--- config.mk ---
export PLATFORM = ihp-sg13g2
export DESIGN_NAME = program_loader
export DESIGN_NICKNAME = d
export VERILOG_FILES = /design/src/rtl/nibble_pkg.sv /design/src/rtl/program_loader.sv
export SDC_FILE = /design/constraint.sdc
export NUM_CORES = 1
export LEC_CHECK = 0
export BUFFER_PORTS_ARGS = -buffer_cell sg13g2_buf_2
export CAP_MARGIN = 20
export CORE_MARGIN = 20
export CORE_UTILIZATION = 61
export CTS_CLUSTER_SIZE = 6
export DETAILED_ROUTE_END_ITERATION = 8
export GPL_TIMING_DRIVEN = 0
export HOLD_SLACK_MARGIN = 0.1
export PLACE_DENSITY = 0.85
export SETUP_SLACK_MARGIN = 0.5
export SLEW_MARGIN = 20
export SYNTH_ARGS = -nofsm -noshare
export SYNTH_HDL_FRONTEND = slang
export SYNTH_SLANG_ARGS = --single-unit
--- constraint.sdc ---
create_clock -name clk -period 2.1 [get_ports clk]
set_input_delay 0.21 -clock clk [delete_from_list [all_inputs] [get_ports clk]]
set_output_delay 0.21 -clock clk [all_outputs]
set_load 0.02 [all_outputs]
--- src/rtl/nibble_pkg.sv ---
// Shared definitions for the instruction-store loader: FSM states,
// frame geometry and instruction field positions.
package nibble_pkg;

    localparam int WORD_BYTES = 3;
    localparam int MAX_WORDS  = 32;

    localparam int OP_HI   = 23;
    localparam int OP_LO   = 21;
    localparam int ADDR_HI = 20;
    localparam int ADDR_LO = 16;
    localparam int X_HI    = 15;
    localparam int X_LO    = 8;
    localparam int Y_HI    = 7;
    localparam int Y_LO    = 0;

    typedef enum logic [3:0] {
        ST_IDLE,
        ST_HDR,
        ST_B2,
        ST_B1,
        ST_B0,
        ST_WRITE,
        ST_CSUM,
        ST_DONE,
        ST_ERR
    } load_state_t;

endpackage

--- src/rtl/program_loader.sv ---
// Byte-stream program loader: receives a framed byte stream, packs it into
// 24-bit instruction words, writes them to consecutive instruction memory
// addresses and keeps the processor in reset until a good frame is loaded.
module program_loader
    import nibble_pkg::*;
#(
    parameter int ADDR_W = 5,
    parameter int WORD_W = 24,
    parameter int DEPTH  = 32
) (
    input  logic              clk,
    input  logic              reset,
    input  logic              load_req,
    input  logic              in_valid,
    input  logic [7:0]        in_data,
    output logic              in_ready,
    output logic              wr_en,
    output logic [ADDR_W-1:0] wr_addr,
    output logic [WORD_W-1:0] wr_data,
    output logic              cpu_hold,
    output logic              done,
    output logic              err
);

    load_state_t       state;
    load_state_t       state_next;
    logic [WORD_W-1:0] word;
    logic [ADDR_W-1:0] addr;
    logic [ADDR_W:0]   count;
    logic [7:0]        sum;
    logic              accept;
    logic              hdr_ok;
    logic              last_word;

    assign accept    = in_valid && in_ready;
    assign hdr_ok    = (in_data != 8'd0) && (32'(in_data) <= 32'(DEPTH));
    assign last_word = ({1'b0, addr} == (count - 1'b1));
    assign wr_addr   = addr;
    assign wr_data   = word;

    // State register, returns to IDLE immediately on reset.
    always_ff @(posedge clk or negedge reset) begin
        if (!reset) begin
            state <= ST_IDLE;
        end else begin
            state <= state_next;
        end
    end

    // Next-state logic; load_req is only honoured from IDLE and ERR.
    always_comb begin
        state_next = state;
        unique case (state)
            ST_IDLE:  if (load_req) state_next = ST_HDR;
            ST_HDR:   if (accept) state_next = hdr_ok ? ST_B2 : ST_ERR;
            ST_B2:    if (accept) state_next = ST_B1;
            ST_B1:    if (accept) state_next = ST_B0;
            ST_B0:    if (accept) state_next = ST_WRITE;
            ST_WRITE: state_next = last_word ? ST_CSUM : ST_B2;
            ST_CSUM:  if (accept) state_next = (in_data == sum) ? ST_DONE : ST_ERR;
            ST_DONE:  state_next = ST_IDLE;
            ST_ERR:   if (load_req) state_next = ST_HDR;
            default:  state_next = ST_IDLE;
        endcase
    end

    // Moore outputs decoded purely from the current state.
    always_comb begin
        in_ready = 1'b0;
        wr_en    = 1'b0;
        done     = 1'b0;
        err      = 1'b0;
        cpu_hold = 1'b1;
        unique case (state)
            ST_IDLE:  cpu_hold = 1'b0;
            ST_HDR:   in_ready = 1'b1;
            ST_B2:    in_ready = 1'b1;
            ST_B1:    in_ready = 1'b1;
            ST_B0:    in_ready = 1'b1;
            ST_WRITE: wr_en    = 1'b1;
            ST_CSUM:  in_ready = 1'b1;
            ST_DONE: begin
                done     = 1'b1;
                cpu_hold = 1'b0;
            end
            ST_ERR:   err = 1'b1;
            default:  cpu_hold = 1'b0;
        endcase
    end

    // Datapath: word assembly, checksum accumulation, word count and address.
    always_ff @(posedge clk or negedge reset) begin
        if (!reset) begin
            word  <= '0;
            addr  <= '0;
            count <= '0;
            sum   <= '0;
        end else begin
            unique case (state)
                ST_IDLE, ST_ERR: begin
                    if (load_req) begin
                        addr <= '0;
                        sum  <= '0;
                    end
                end
                ST_HDR: begin
                    if (accept) count <= in_data[ADDR_W:0];
                end
                ST_B2: begin
                    if (accept) begin
                        word[23:16] <= in_data;
                        sum         <= sum + in_data;
                    end
                end
                ST_B1: begin
                    if (accept) begin
                        word[X_HI:X_LO] <= in_data;
                        sum             <= sum + in_data;
                    end
                end
                ST_B0: begin
                    if (accept) begin
                        word[Y_HI:Y_LO] <= in_data;
                        sum             <= sum + in_data;
                    end
                end
                ST_WRITE: begin
                    if (!last_word) addr <= addr + 1'b1;
                end
                default: begin
                end
            endcase
        end
    end

endmodule
--- ihp-sg13g2_excerpts/config.mk ---
# Some lines of ihp-sg13g2/config.mk
# A value set with ?= is a default, which the design's own settings replace.
export DONT_USE_CELLS += \
sg13g2_lgcp_1 \
sg13g2_sighold \
sg13g2_slgcp_1 \
sg13g2_dfrbp_2
export IO_PLACER_V ?= Metal2
export IO_PLACER_H ?= Metal3
export CORE_MARGIN ?= 17.5
export PLACE_DENSITY ?= 0.65
export MIN_ROUTING_LAYER    ?= Metal2
export MAX_ROUTING_LAYER    ?= Metal5
--- ihp-sg13g2_excerpts/tech.lef ---
# Some lines of ihp-sg13g2/lef/sg13g2_tech.lef
LAYER Metal2
  TYPE ROUTING ;
  DIRECTION VERTICAL ;
  PITCH 0.48 ;
  WIDTH 0.20 ;
END Metal2
LAYER Metal3
  TYPE ROUTING ;
  DIRECTION HORIZONTAL ;
  PITCH 0.42 ;
  WIDTH 0.20 ;
END Metal3
LAYER Metal4
  TYPE ROUTING ;
  DIRECTION VERTICAL ;
  PITCH 0.48 ;
  WIDTH 0.20 ;
END Metal4
LAYER Metal5
  TYPE ROUTING ;
  DIRECTION HORIZONTAL ;
  PITCH 0.42 ;
  WIDTH 0.20 ;
END Metal5
# Some lines of ihp-sg13g2/lef/sg13g2_stdcell.lef
SITE CoreSite
  CLASS CORE ;
  SIZE 0.48 BY 3.78 ;
END CoreSite
--- ihp-sg13g2_excerpts/setRC.tcl ---
# Some lines of ihp-sg13g2/setRC.tcl
# kohm/um and pF/um, for estimates until the routed wires are extracted.
set_layer_rc -layer Metal2 -resistance 2.53519E-03 -capacitance 1.69121E-04
set_layer_rc -layer Metal3 -resistance 1.54329E-03 -capacitance 1.82832E-04
set_layer_rc -layer Metal4 -resistance 6.31424E-04 -capacitance 1.66454E-04
set_layer_rc -layer Metal5 -resistance 6.84051E-04 -capacitance 8.57431E-05
set_wire_rc -signal -resistance 2.07259E-03 -capacitance 1.73072E-04
set_wire_rc -clock -resistance 2.48603E-03 -capacitance 1.44812E-04
--- ihp-sg13g2_excerpts/cells.lib ---
/* Excerpt of the cell library that the flow read, with its values unchanged. Cells: for some kinds
   of gate, the type with the most instances after synthesis. It also covers part of the worst setup
   path after layout. Delay tables are given for some arcs of that path. Of an arc's conditions,
   only those that set its delay on the path are kept. Everything else is left out. */
/* ihp-sg13g2/lib/sg13g2_stdcell_typ_1p20V_25C.lib */
library (sg13g2_stdcell_typ_1p20V_25C) {
  delay_model : table_lookup;
  capacitive_load_unit (1,pf);
  leakage_power_unit : "1pW";
  time_unit : "1ns";
  voltage_unit : "1V";
  nom_temperature : 25;
  nom_voltage : 1.2;
  operating_conditions (sg13g2_stdcell_typ_1p20V_25C) {
    process : 1;
    temperature : 25;
    voltage : 1.2;
  }
  lu_table_template (TIMING_DELAY_7x7ds1) {
    variable_1 : input_net_transition;
    variable_2 : total_output_net_capacitance;
  }
  cell (sg13g2_a21oi_1) {
    area : 9.072;
    cell_leakage_power : 114.477;
    pin (Y) {
      direction : "output";
      function : "!((A1*A2)+B1)";
      max_capacitance : 0.3;
    }
    pin (A1) {
      direction : "input";
      capacitance : 0.00301392;
    }
    pin (A2) {
      direction : "input";
      capacitance : 0.00304949;
    }
    pin (B1) {
      direction : "input";
      capacitance : 0.00287829;
    }
  }
  cell (sg13g2_buf_1) {
    area : 7.2576;
    pin (X) {
      direction : "output";
      function : "A";
      max_capacitance : 0.3;
      timing () {
        related_pin : "A";
        timing_sense : positive_unate;
        timing_type : combinational;
        cell_rise (TIMING_DELAY_7x7ds1) {
          index_1 ("0.0186, 0.0966, 0.174, 0.3294, 0.6408, 1.263, 2.5074");
          index_2 ("0.001, 0.0234, 0.039, 0.0648, 0.108, 0.18, 0.3");
          values ( \
            "0.0497009, 0.115315, 0.158891, 0.230819, 0.350969, 0.551218, 0.884669", \
            "0.0829743, 0.149228, 0.192875, 0.26469, 0.385024, 0.585176, 0.91895", \
            "0.103788, 0.170779, 0.214343, 0.286279, 0.406452, 0.606907, 0.940268", \
            "0.132908, 0.202704, 0.246186, 0.317797, 0.437829, 0.63809, 0.971759", \
            "0.172056, 0.249008, 0.292117, 0.363637, 0.483223, 0.683356, 1.01661", \
            "0.224761, 0.315172, 0.358203, 0.429152, 0.5489, 0.747993, 1.08054", \
            "0.295565, 0.406667, 0.45348, 0.525325, 0.64542, 0.845755, 1.1786" \
          );
        }
      }
    }
    pin (A) {
      direction : "input";
      capacitance : 0.00226339;
    }
  }
  cell (sg13g2_dfrbpq_1) {
    area : 48.9888;
    cell_leakage_power : 510.516;
    pin (Q) {
      direction : "output";
      function : "IQ";
      max_capacitance : 0.3;
    }
    pin (CLK) {
      direction : "input";
      capacitance : 0.00276968;
    }
    pin (D) {
      direction : "input";
      capacitance : 0.00141962;
    }
    pin (RESET_B) {
      direction : "input";
      capacitance : 0.00508666;
    }
    ff (IQ,IQN) {
      clear : "RESET_B'";
      clocked_on : "CLK";
      next_state : "D";
    }
  }
  cell (sg13g2_mux2_1) {
    area : 18.144;
    cell_leakage_power : 246.339;
    pin (X) {
      direction : "output";
      function : "(!S*A0)+(S*A1)";
      max_capacitance : 0.3;
      timing () {
        related_pin : "S";
        timing_sense : negative_unate;
        timing_type : combinational;
        when : "(A0 * !A1)";
        cell_fall (TIMING_DELAY_7x7ds1) {
          index_1 ("0.0186, 0.0966, 0.174, 0.3294, 0.6408, 1.263, 2.5074");
          index_2 ("0.001, 0.0234, 0.039, 0.0648, 0.108, 0.18, 0.3");
          values ( \
            "0.138607, 0.204684, 0.240811, 0.299048, 0.395457, 0.555442, 0.821987", \
            "0.171992, 0.237997, 0.274246, 0.332492, 0.428918, 0.58914, 0.855724", \
            "0.193266, 0.259153, 0.295551, 0.353757, 0.450214, 0.610351, 0.876965", \
            "0.223782, 0.289763, 0.326061, 0.384371, 0.480781, 0.640974, 0.90745", \
            "0.268417, 0.334422, 0.370815, 0.429111, 0.525507, 0.685743, 0.952196", \
            "0.330238, 0.396961, 0.433315, 0.491585, 0.588106, 0.748273, 1.01484", \
            "0.412935, 0.481315, 0.517845, 0.576458, 0.672935, 0.833431, 1.0999" \
          );
        }
      }
    }
    pin (A0) {
      direction : "input";
      capacitance : 0.00278055;
    }
    pin (A1) {
      direction : "input";
      capacitance : 0.00288461;
    }
    pin (S) {
      direction : "input";
      capacitance : 0.00505031;
    }
  }
  cell (sg13g2_nand2_1) {
    area : 7.2576;
    cell_leakage_power : 81.2456;
    pin (Y) {
      direction : "output";
      function : "!(A*B)";
      max_capacitance : 0.3;
    }
    pin (A) {
      direction : "input";
      capacitance : 0.00288593;
    }
    pin (B) {
      direction : "input";
      capacitance : 0.00297812;
    }
  }
  cell (sg13g2_o21ai_1) {
    area : 9.072;
    cell_leakage_power : 126.64;
    pin (Y) {
      direction : "output";
      function : "!((A1+A2)*B1)";
      max_capacitance : 0.3;
    }
    pin (A1) {
      direction : "input";
      capacitance : 0.00337155;
    }
    pin (A2) {
      direction : "input";
      capacitance : 0.0033406;
    }
    pin (B1) {
      direction : "input";
      capacitance : 0.00320963;
    }
  }
}
== Word level (Yosys, flattened, before mapping) ==
Index checks and enable logic that the tools add are counted.
Word-level totals
  bits in registers: 47
  input port bits: 12
  output and inout port bits: 34
  word-level logic and storage cells: 67
Operators by class
  add/subtract/negate cells: 3
  magnitude comparators: 1
  equal/unequal tests: 18
  muxes and demuxes: 21
  reductions and logical operators: 17
Operators by type and width (count)
  4-bit two-way mux: 8
  4-bit one-hot mux with 7 select lines: 1
  4-bit by 3-bit == test with 1-bit output, second input constant: 4
  8-bit two-way mux: 2
  8-bit one-hot mux with 2 select lines: 1
  2-bit != test, second input constant: 6
  5-bit two-way mux: 2
  5-bit one-hot mux with 2 select lines: 1
  8-bit adder: 1
  4-bit by 2-bit == test with 1-bit output, second input constant: 2
  8-bit == test: 1
  8-bit by 6-bit <= comparator with 1-bit output, second input constant: 1
  2-bit AND reduction: 4
  8-bit nonzero test: 1
  7-bit OR reduction: 1
  5-bit by 6-bit == test with 1-bit output: 1
  3-bit AND reduction: 2
  6-bit AND reduction: 1
  6-bit by 1-bit subtractor with 6-bit output, second input constant: 1
  5-bit by 1-bit adder with 5-bit output, second input constant: 1
  1-bit two-way mux: 5
  5-bit OR reduction: 1
  4-bit by 1-bit == test with 1-bit output, second input constant: 1
  4-bit == test, second input constant: 1
  other kinds (7): 10

== Logic depth before layout (Yosys ltp) ==
  depth after elaboration: 6
  depth in mapped cells: 9
  depth with buffers taken out: 7

== Worst setup path after synthesis ==
OpenSTA, ideal clock, no wires.
  kind: reg2reg
  from: register addr[3], in the netlist wr_addr[3]
  to: register addr[1], in the netlist wr_addr[1]
  setup time: 0.119 ns
  arrival: 1.099 ns
  path slack: 0.882 ns
  stages on the path, launching flop included: 8
  buffers on the path: 0
  clock period less this slack: 1.218 ns
  cells stage by stage: dfrbpq_1 > xor2_1 > mux2_1 > a21oi_2 > nor3_2 > nor2_2 > mux2_1 > a21o_1
On the way
  longest elaborated chain between the ends: 3
Ends and longest elaborated chain
  start: declaration: RTL line program_loader.sv:28  | logic [ADDR_W-1:0] addr;
  start signal: assignment: RTL line program_loader.sv:128  | if (!last_word) addr <= addr + 1'b1;
  5-bit by 6-bit == test with 1-bit output: RTL line program_loader.sv:37  | assign last_word = ({1'b0, addr} == (count - 1'b1));
  2-bit != test (no source line)
  3-bit AND reduction (no source line)
Every way passes these cells.
A chain may end at the register's enable or synchronous reset.

== Final worst setup path ==
  from: register state[1]
  to: register word[12], in the netlist wr_data[12]
On the way
  longest elaborated chain between the ends: 5
Ends and longest elaborated chain
  start: declaration: RTL line program_loader.sv:25  | load_state_t state;
  start signal: assignment: RTL line program_loader.sv:46  | state <= state_next;
  4-bit by 3-bit == test with 1-bit output, or another cell as far along: RTL line program_loader.sv:74  | unique case (state)
  5-bit OR reduction (no source line)
  1-bit two-way mux: RTL line program_loader.sv:74
  1-bit logical AND: RTL line program_loader.sv:35  | assign accept = in_valid && in_ready;
  2-bit AND reduction (no source line) *
  end signal: indexed assignment: RTL line program_loader.sv:117  | word[X_HI:X_LO] <= in_data;
  end signal: indexed assignment: RTL line program_loader.sv:123  | word[Y_HI:Y_LO] <= in_data;
  end: declaration: RTL line program_loader.sv:27  | logic [WORD_W-1:0] word;
Mark *: on every way between the ends. The rest lies on a longest branch, timed or not.

== Use of the excerpt's cells after synthesis ==
Instances and area
  dfrbpq_1: count 47, area 2302.5 µm²
  mux2_1: count 29, area 526.2 µm²
  o21ai_1: count 24, area 217.7 µm²
  nand2_1: count 22, area 159.7 µm²
  a21oi_1: count 17, area 154.2 µm²
  buf_1: count 9, area 65.3 µm²
  other types (26): count 127, area 1347.9 µm²
  total: count 275, area 4773.5 µm²

== Slew, load and delay along the final worst setup path ==
With extracted wires. A load is pins plus wire; the timer also models wire resistance, so a delay can differ from the table's value at that load.
Start of the path
  kind: reg2reg
  launch clock arrival: 0.2183 ns
Arcs
  dfrbpq_1: pins CLK -> Q, transitions rise -> rise, input wire delay 0.0000 ns, input transition 0.0447 ns, load 0.0080 pF, arc delay 0.1894 ns, output arrival 0.4077 ns
  buf_2: pins A -> X, transitions rise -> rise, input wire delay 0.0001 ns, input transition 0.0426 ns, load 0.0135 pF, arc delay 0.0867 ns, output arrival 0.4945 ns
  buf_1: pins A -> X, transitions rise -> rise, input wire delay 0.0001 ns, input transition 0.0386 ns, load 0.0407 pF, arc delay 0.1720 ns, output arrival 0.6666 ns
  inv_1: pins A -> Y, transitions rise -> fall, input wire delay 0.0005 ns, input transition 0.1708 ns, load 0.0338 pF, arc delay 0.1798 ns, output arrival 0.8468 ns
  nor4_1: pins A -> Y, transitions fall -> rise, input wire delay 0.0000 ns, input transition 0.1353 ns, load 0.0037 pF, arc delay 0.1815 ns, output arrival 1.0284 ns
  buf_1: pins A -> X, transitions rise -> rise, input wire delay 0.0000 ns, input transition 0.1400 ns, load 0.0097 pF, arc delay 0.1205 ns, output arrival 1.1489 ns
  buf_1: pins A -> X, transitions rise -> rise, input wire delay 0.0000 ns, input transition 0.0511 ns, load 0.0620 pF, arc delay 0.2369 ns, output arrival 1.3859 ns
  mux2_1: pins S -> X, transitions rise -> fall, input wire delay 0.0005 ns, input transition 0.2564 ns, load 0.0064 pF, arc delay 0.2253 ns, output arrival 1.6117 ns
At the end point
  arrival: 1.6118 ns
  required time: 2.2025 ns
  path slack: 0.5907 ns

==> metrics.txt <==
# TYPE chip_impl_metric gauge
chip_impl_info{name="outcome",value="finished clean"} 1
chip_impl_metric{name="setup_slack",unit="ps"} 591
chip_impl_info{name="mostFrequentLayoutCell",value="sg13g2_dfrbpq_1"} 1
chip_impl_metric{name="syn_area",unit="mm^2"} 0.00477
chip_impl_metric{name="worst_skew_pair.late_latency",unit="ps"} 220
chip_impl_info{name="critical_path.most_common_cell",value="sg13g2_buf_1"} 1
chip_impl_info{name="worst_path_max_delay_cell",value="sg13g2_buf_1"} 1
chip_impl_metric{name="final_core_utilization",unit="%"} 74.4
chip_impl_metric{name="clock-sinks",unit=""} 47
chip_impl_metric{name="data_arrival_time_of_the_worst_path",unit="ps"} 1610
chip_impl_info{name="whs_endpoint",value="count[4]$_DFFE_PN0P_"} 1
chip_impl_metric{name="grt_max_degree",unit=""} 9
chip_impl_info{name="timing_worst_setup_path_type",value="flip-flop to flip-flop"} 1
chip_impl_metric{name="antenna_cells",unit=""} 0
chip_impl_metric{name="syn-mean-instance-area",unit="um^2"} 17.4
chip_impl_metric{name="drt_iter0_markers",unit=""} 144
chip_impl_info{name="cp-end-kind",value="flip-flop"} 1
chip_impl_metric{name="gr-usage-all-layers",unit="%"} 7.80
chip_impl_metric{name="net_total_in_the_final_layout",unit=""} 358
chip_impl_metric{name="timing.final.crit_period",unit="ps"} 1510
chip_impl_metric{name="initial_cell_density_of_the_core",unit="%"} 65.4
chip_impl_metric{name="drive_gt1_share",unit="%"} 18.8
chip_impl_metric{name="antenna_left",unit=""} 0
chip_impl_metric{name="cts_buf_count",unit=""} 9
chip_impl_metric{name="chipWidth",unit="um"} 128
chip_impl_metric{name="finalClockSkew",unit="ps"} 6.38
chip_impl_metric{name="layout_worst_path_cycle_share",unit="%"} 71.9
chip_impl_metric{name="cellLeakagePower",unit="uW"} 0.152
chip_impl_metric{name="synthesis.nets",unit=""} 287
chip_impl_metric{name="die_area",unit="mm^2"} 0.0165
chip_impl_metric{name="finalWeightedCongestion",unit=""} 0.500
chip_impl_metric{name="layout.area.seq",unit="mm^2"} 0.00230
chip_impl_metric{name="drt_pass1_iterations",unit=""} 4
chip_impl_metric{name="timing.final.setup_violations",unit=""} 0
chip_impl_info{name="cp_cell_sequence",value="buf_2 > buf_1 > inv_1 > nor4_1 > buf_1 > buf_1 > mux2_1"} 1
chip_impl_metric{name="yosys_warnings",unit=""} 1
chip_impl_metric{name="routed_via_density",unit=""} 6.51
chip_impl_metric{name="path_clk_slew",unit="ps"} 40
chip_impl_info{name="netlist.top_cell.by_area",value="sg13g2_dfrbpq_1"} 1
chip_impl_metric{name="floorplan.tapcells",unit=""} 0
chip_impl_metric{name="hold_viol_final",unit=""} 0
chip_impl_metric{name="postSynthRegisterBits",unit=""} 47
chip_impl_metric{name="wire_length_of_the_first_global_routing_pass",unit="mm"} 14.3
chip_impl_info{name="r2r_start",value="state[1]$_DFFE_PN0P_"} 1
chip_impl_info{name="cts_root_buffer",value="sg13g2_buf_4"} 1
chip_impl_metric{name="buffer_ports.inserted",unit=""} 41
chip_impl_metric{name="power.density_cell_area",unit="mW/mm^2"} 633
chip_impl_info{name="hold_class",value="input port to flip-flop"} 1
chip_impl_metric{name="total_power",unit="uW"} 3440
chip_impl_metric{name="wl_per_cell",unit="um"} 26.7
chip_impl_metric{name="crit_path_max_fanout",unit=""} 8
chip_impl_metric{name="die_height",unit="um"} 128
chip_impl_metric{name="timing.reg2reg.worst_path_depth",unit=""} 7
chip_impl_metric{name="rows",unit=""} 22
chip_impl_info{name="synth_area_leaders",value="sg13g2_dfrbpq_1, sg13g2_mux2_1, sg13g2_o21ai_1"} 1
chip_impl_info{name="tritoncts_clock_tree",value="built"} 1
chip_impl_info{name="worst_hold_startpoint",value="in_data[4]"} 1
chip_impl_metric{name="timing_max_transition_violations_final",unit=""} 0
chip_impl_metric{name="reg2reg_slack",unit="ps"} 590
chip_impl_metric{name="synth_sequential_area_ratio",unit="%"} 48.2
chip_impl_metric{name="fin_setup_tns",unit="ps"} 0
chip_impl_metric{name="wl",unit="mm"} 9.21
chip_impl_metric{name="synth_top_cell_area_share",unit="%"} 48.2
chip_impl_info{name="rsz0062_at_grt",value="no"} 1
chip_impl_metric{name="detail_route.drc_violations",unit=""} 0
chip_impl_metric{name="globalRouteOverflowTotal",unit=""} 0
chip_impl_metric{name="clock.fmax",unit="MHz"} 663
chip_impl_metric{name="slowest_delay",unit="ps"} 240
chip_impl_metric{name="multi_input_area",unit="mm^2"} 0.00230
chip_impl_metric{name="ioPinCount",unit=""} 46
chip_impl_metric{name="maxSlewHeadroom",unit="%"} 83.4
chip_impl_metric{name="fp.coreArea",unit="mm^2"} 0.00730
chip_impl_metric{name="preCtsSetupSlack",unit="ps"} 516
chip_impl_metric{name="syn2layout_area_growth",unit="%"} 13.9
chip_impl_metric{name="detailed_place_hpwl",unit="mm"} 7.12
chip_impl_metric{name="netlist-cell-type-count",unit=""} 32
chip_impl_metric{name="drv_fanout",unit=""} 0
chip_impl_metric{name="timing_worst_slew_pin_value",unit="ps"} 416
chip_impl_metric{name="grt_pass1_vias",unit=""} 2264
chip_impl_metric{name="filler_cell_count",unit=""} 314
chip_impl_info{name="setup.worst_path.start_class",value="flip-flop"} 1
chip_impl_metric{name="clockBufferDepth",unit=""} 2
chip_impl_info{name="mostFrequentLayoutCells",value="sg13g2_dfrbpq_1, sg13g2_buf_2, sg13g2_mux2_1, sg13g2_buf_1, sg13g2_o21ai_1"} 1
chip_impl_metric{name="hold-path-cell-count",unit=""} 3
chip_impl_metric{name="post_synth_inst_count",unit=""} 275
chip_impl_metric{name="cts_htree_levels",unit=""} 3
chip_impl_metric{name="irDropWorstVdd",unit="uV"} 8020
chip_impl_info{name="rr_endpoint",value="wr_data[12]$_DFFE_PN0P_"} 1
chip_impl_metric{name="worst-endpoint-required",unit="ps"} 2200
chip_impl_metric{name="cap_violations",unit=""} 0
chip_impl_metric{name="detailroute.via_count",unit=""} 2246
chip_impl_metric{name="grt_antenna_before_repair",unit=""} 0
[how the worst max path moves through the flow]
stage	cells after the start	start	to	slack (ps)
floorplan	7	wr_addr[3]$_DFFE_PN0P_	wr_addr[1]$_DFFE_PN0P_	880
global placement	8	in_data[7]	state[0]$_DFFE_PN0P_	690
detailed placement	5	state[1]$_DFFE_PN0P_	wr_data[17]$_DFFE_PN0P_	520
CTS	5	state[1]$_DFFE_PN0P_	wr_data[17]$_DFFE_PN0P_	510
global route	10	state[1]$_DFFE_PN0P_	sum[7]$_DFFE_PN0P_	500
finish	7	state[1]$_DFFE_PN0P_	wr_data[12]$_DFFE_PN0P_	590
[final cells by class]
class | count | share of cell area [%]
clock buffer | 9 | 2.40
inverter | 12 | 1.20
buffer | 13 | 2.00
timing repair buffer | 60 | 9.68
sequential | 47 | 42.3
clock inverter | 1 | 0.100
multi-input combinational | 203 | 42.3
[state kept, by name (all words and copies together) (netlist names)]
register and cells:
state 4, count 6, wr_addr 5, wr_data 24
sum 8
[power by group]
part	switching (uW)	internal [uW]	total [uW]
sequential	183	1710	1900
combinational	656	540	1200
clock	188	159	348
total	1030	2410	3440
[synthesized netlist by cell type]
cell,n
sg13g2_a21oi_2,2
sg13g2_nand4_1,2
sg13g2_o21ai_1,24
sg13g2_or3_1,5
sg13g2_mux2_1,29
sg13g2_buf_1,9
sg13g2_nor4_2,3
sg13g2_buf_2,3
sg13g2_and3_1,1
sg13g2_nand3_1,5
sg13g2_nor3_2,2
sg13g2_buf_4,1
sg13g2_nor2_2,1
sg13g2_nand2b_1,6
sg13g2_nor3_1,7
sg13g2_a221oi_1,5
sg13g2_and2_1,5
sg13g2_mux2_2,1
sg13g2_and4_1,1
sg13g2_nor2_1,17
sg13g2_nor4_1,6
sg13g2_xor2_1,6
sg13g2_nand2_1,22
sg13g2_dfrbpq_1,47
sg13g2_a21oi_1,17
sg13g2_a22oi_1,5
sg13g2_xnor2_1,9
sg13g2_nand3b_1,1
sg13g2_nor2b_1,8
sg13g2_a21o_1,7
sg13g2_or2_1,6
sg13g2_inv_1,12
[per-layer routing]
layer	vias to the layer above	global-route usage, %	share of wire (%)	routed length (um)
Metal4	0	0.203	4.9	452
Metal1	1150	-	-	-
Metal2	1016	20.2	51	4700
Metal5	-	0	0	0
Metal3	80	11.8	44	4060
[critical path, delay by kind of cell (launching register included)]
| family | cells | cell delay [ps] |
|---|---|---|
| buf+inv | 5 | 800 |
| mux | 1 | 230 |
| flops | 1 | 190 |
| simple gates | 1 | 180 |
[kinds of logic (layout without fill, tap and decap cells)]
group / after synthesis / count (layout) / synth area share (%)
flip-flops: 47 / 47 / 48.2
AO/OA/AOI/OAI: 60 / 60 / 12.9
AND/OR/NAND/NOR: 98 / 98 / 19.2
buffers and inverters: 25 / 95 / 3.61
multiplexers: 30 / 30 / 11.4
XOR/XNOR: 15 / 15 / 4.56
[per-stage QoR]
step	hold WS [ps]	instance area (um^2)	cells
after global placement	272	5150	316
after CTS	163	5410	344
after floorplan	277	4770	275
final	172	5440	345
after detailed placement	280	5280	334
after global routing	154	5440	345
[what timing repair did]
action | CTS | global route
setup buffers | 0 | 1
hold buffers | 0 | 0
resized for setup | 0 | 1
hold endpoints to repair | 0 | 0
endpoints found under the setup margin | 0 | 11
No activity file was read; power rests on OpenSTA's default activity.
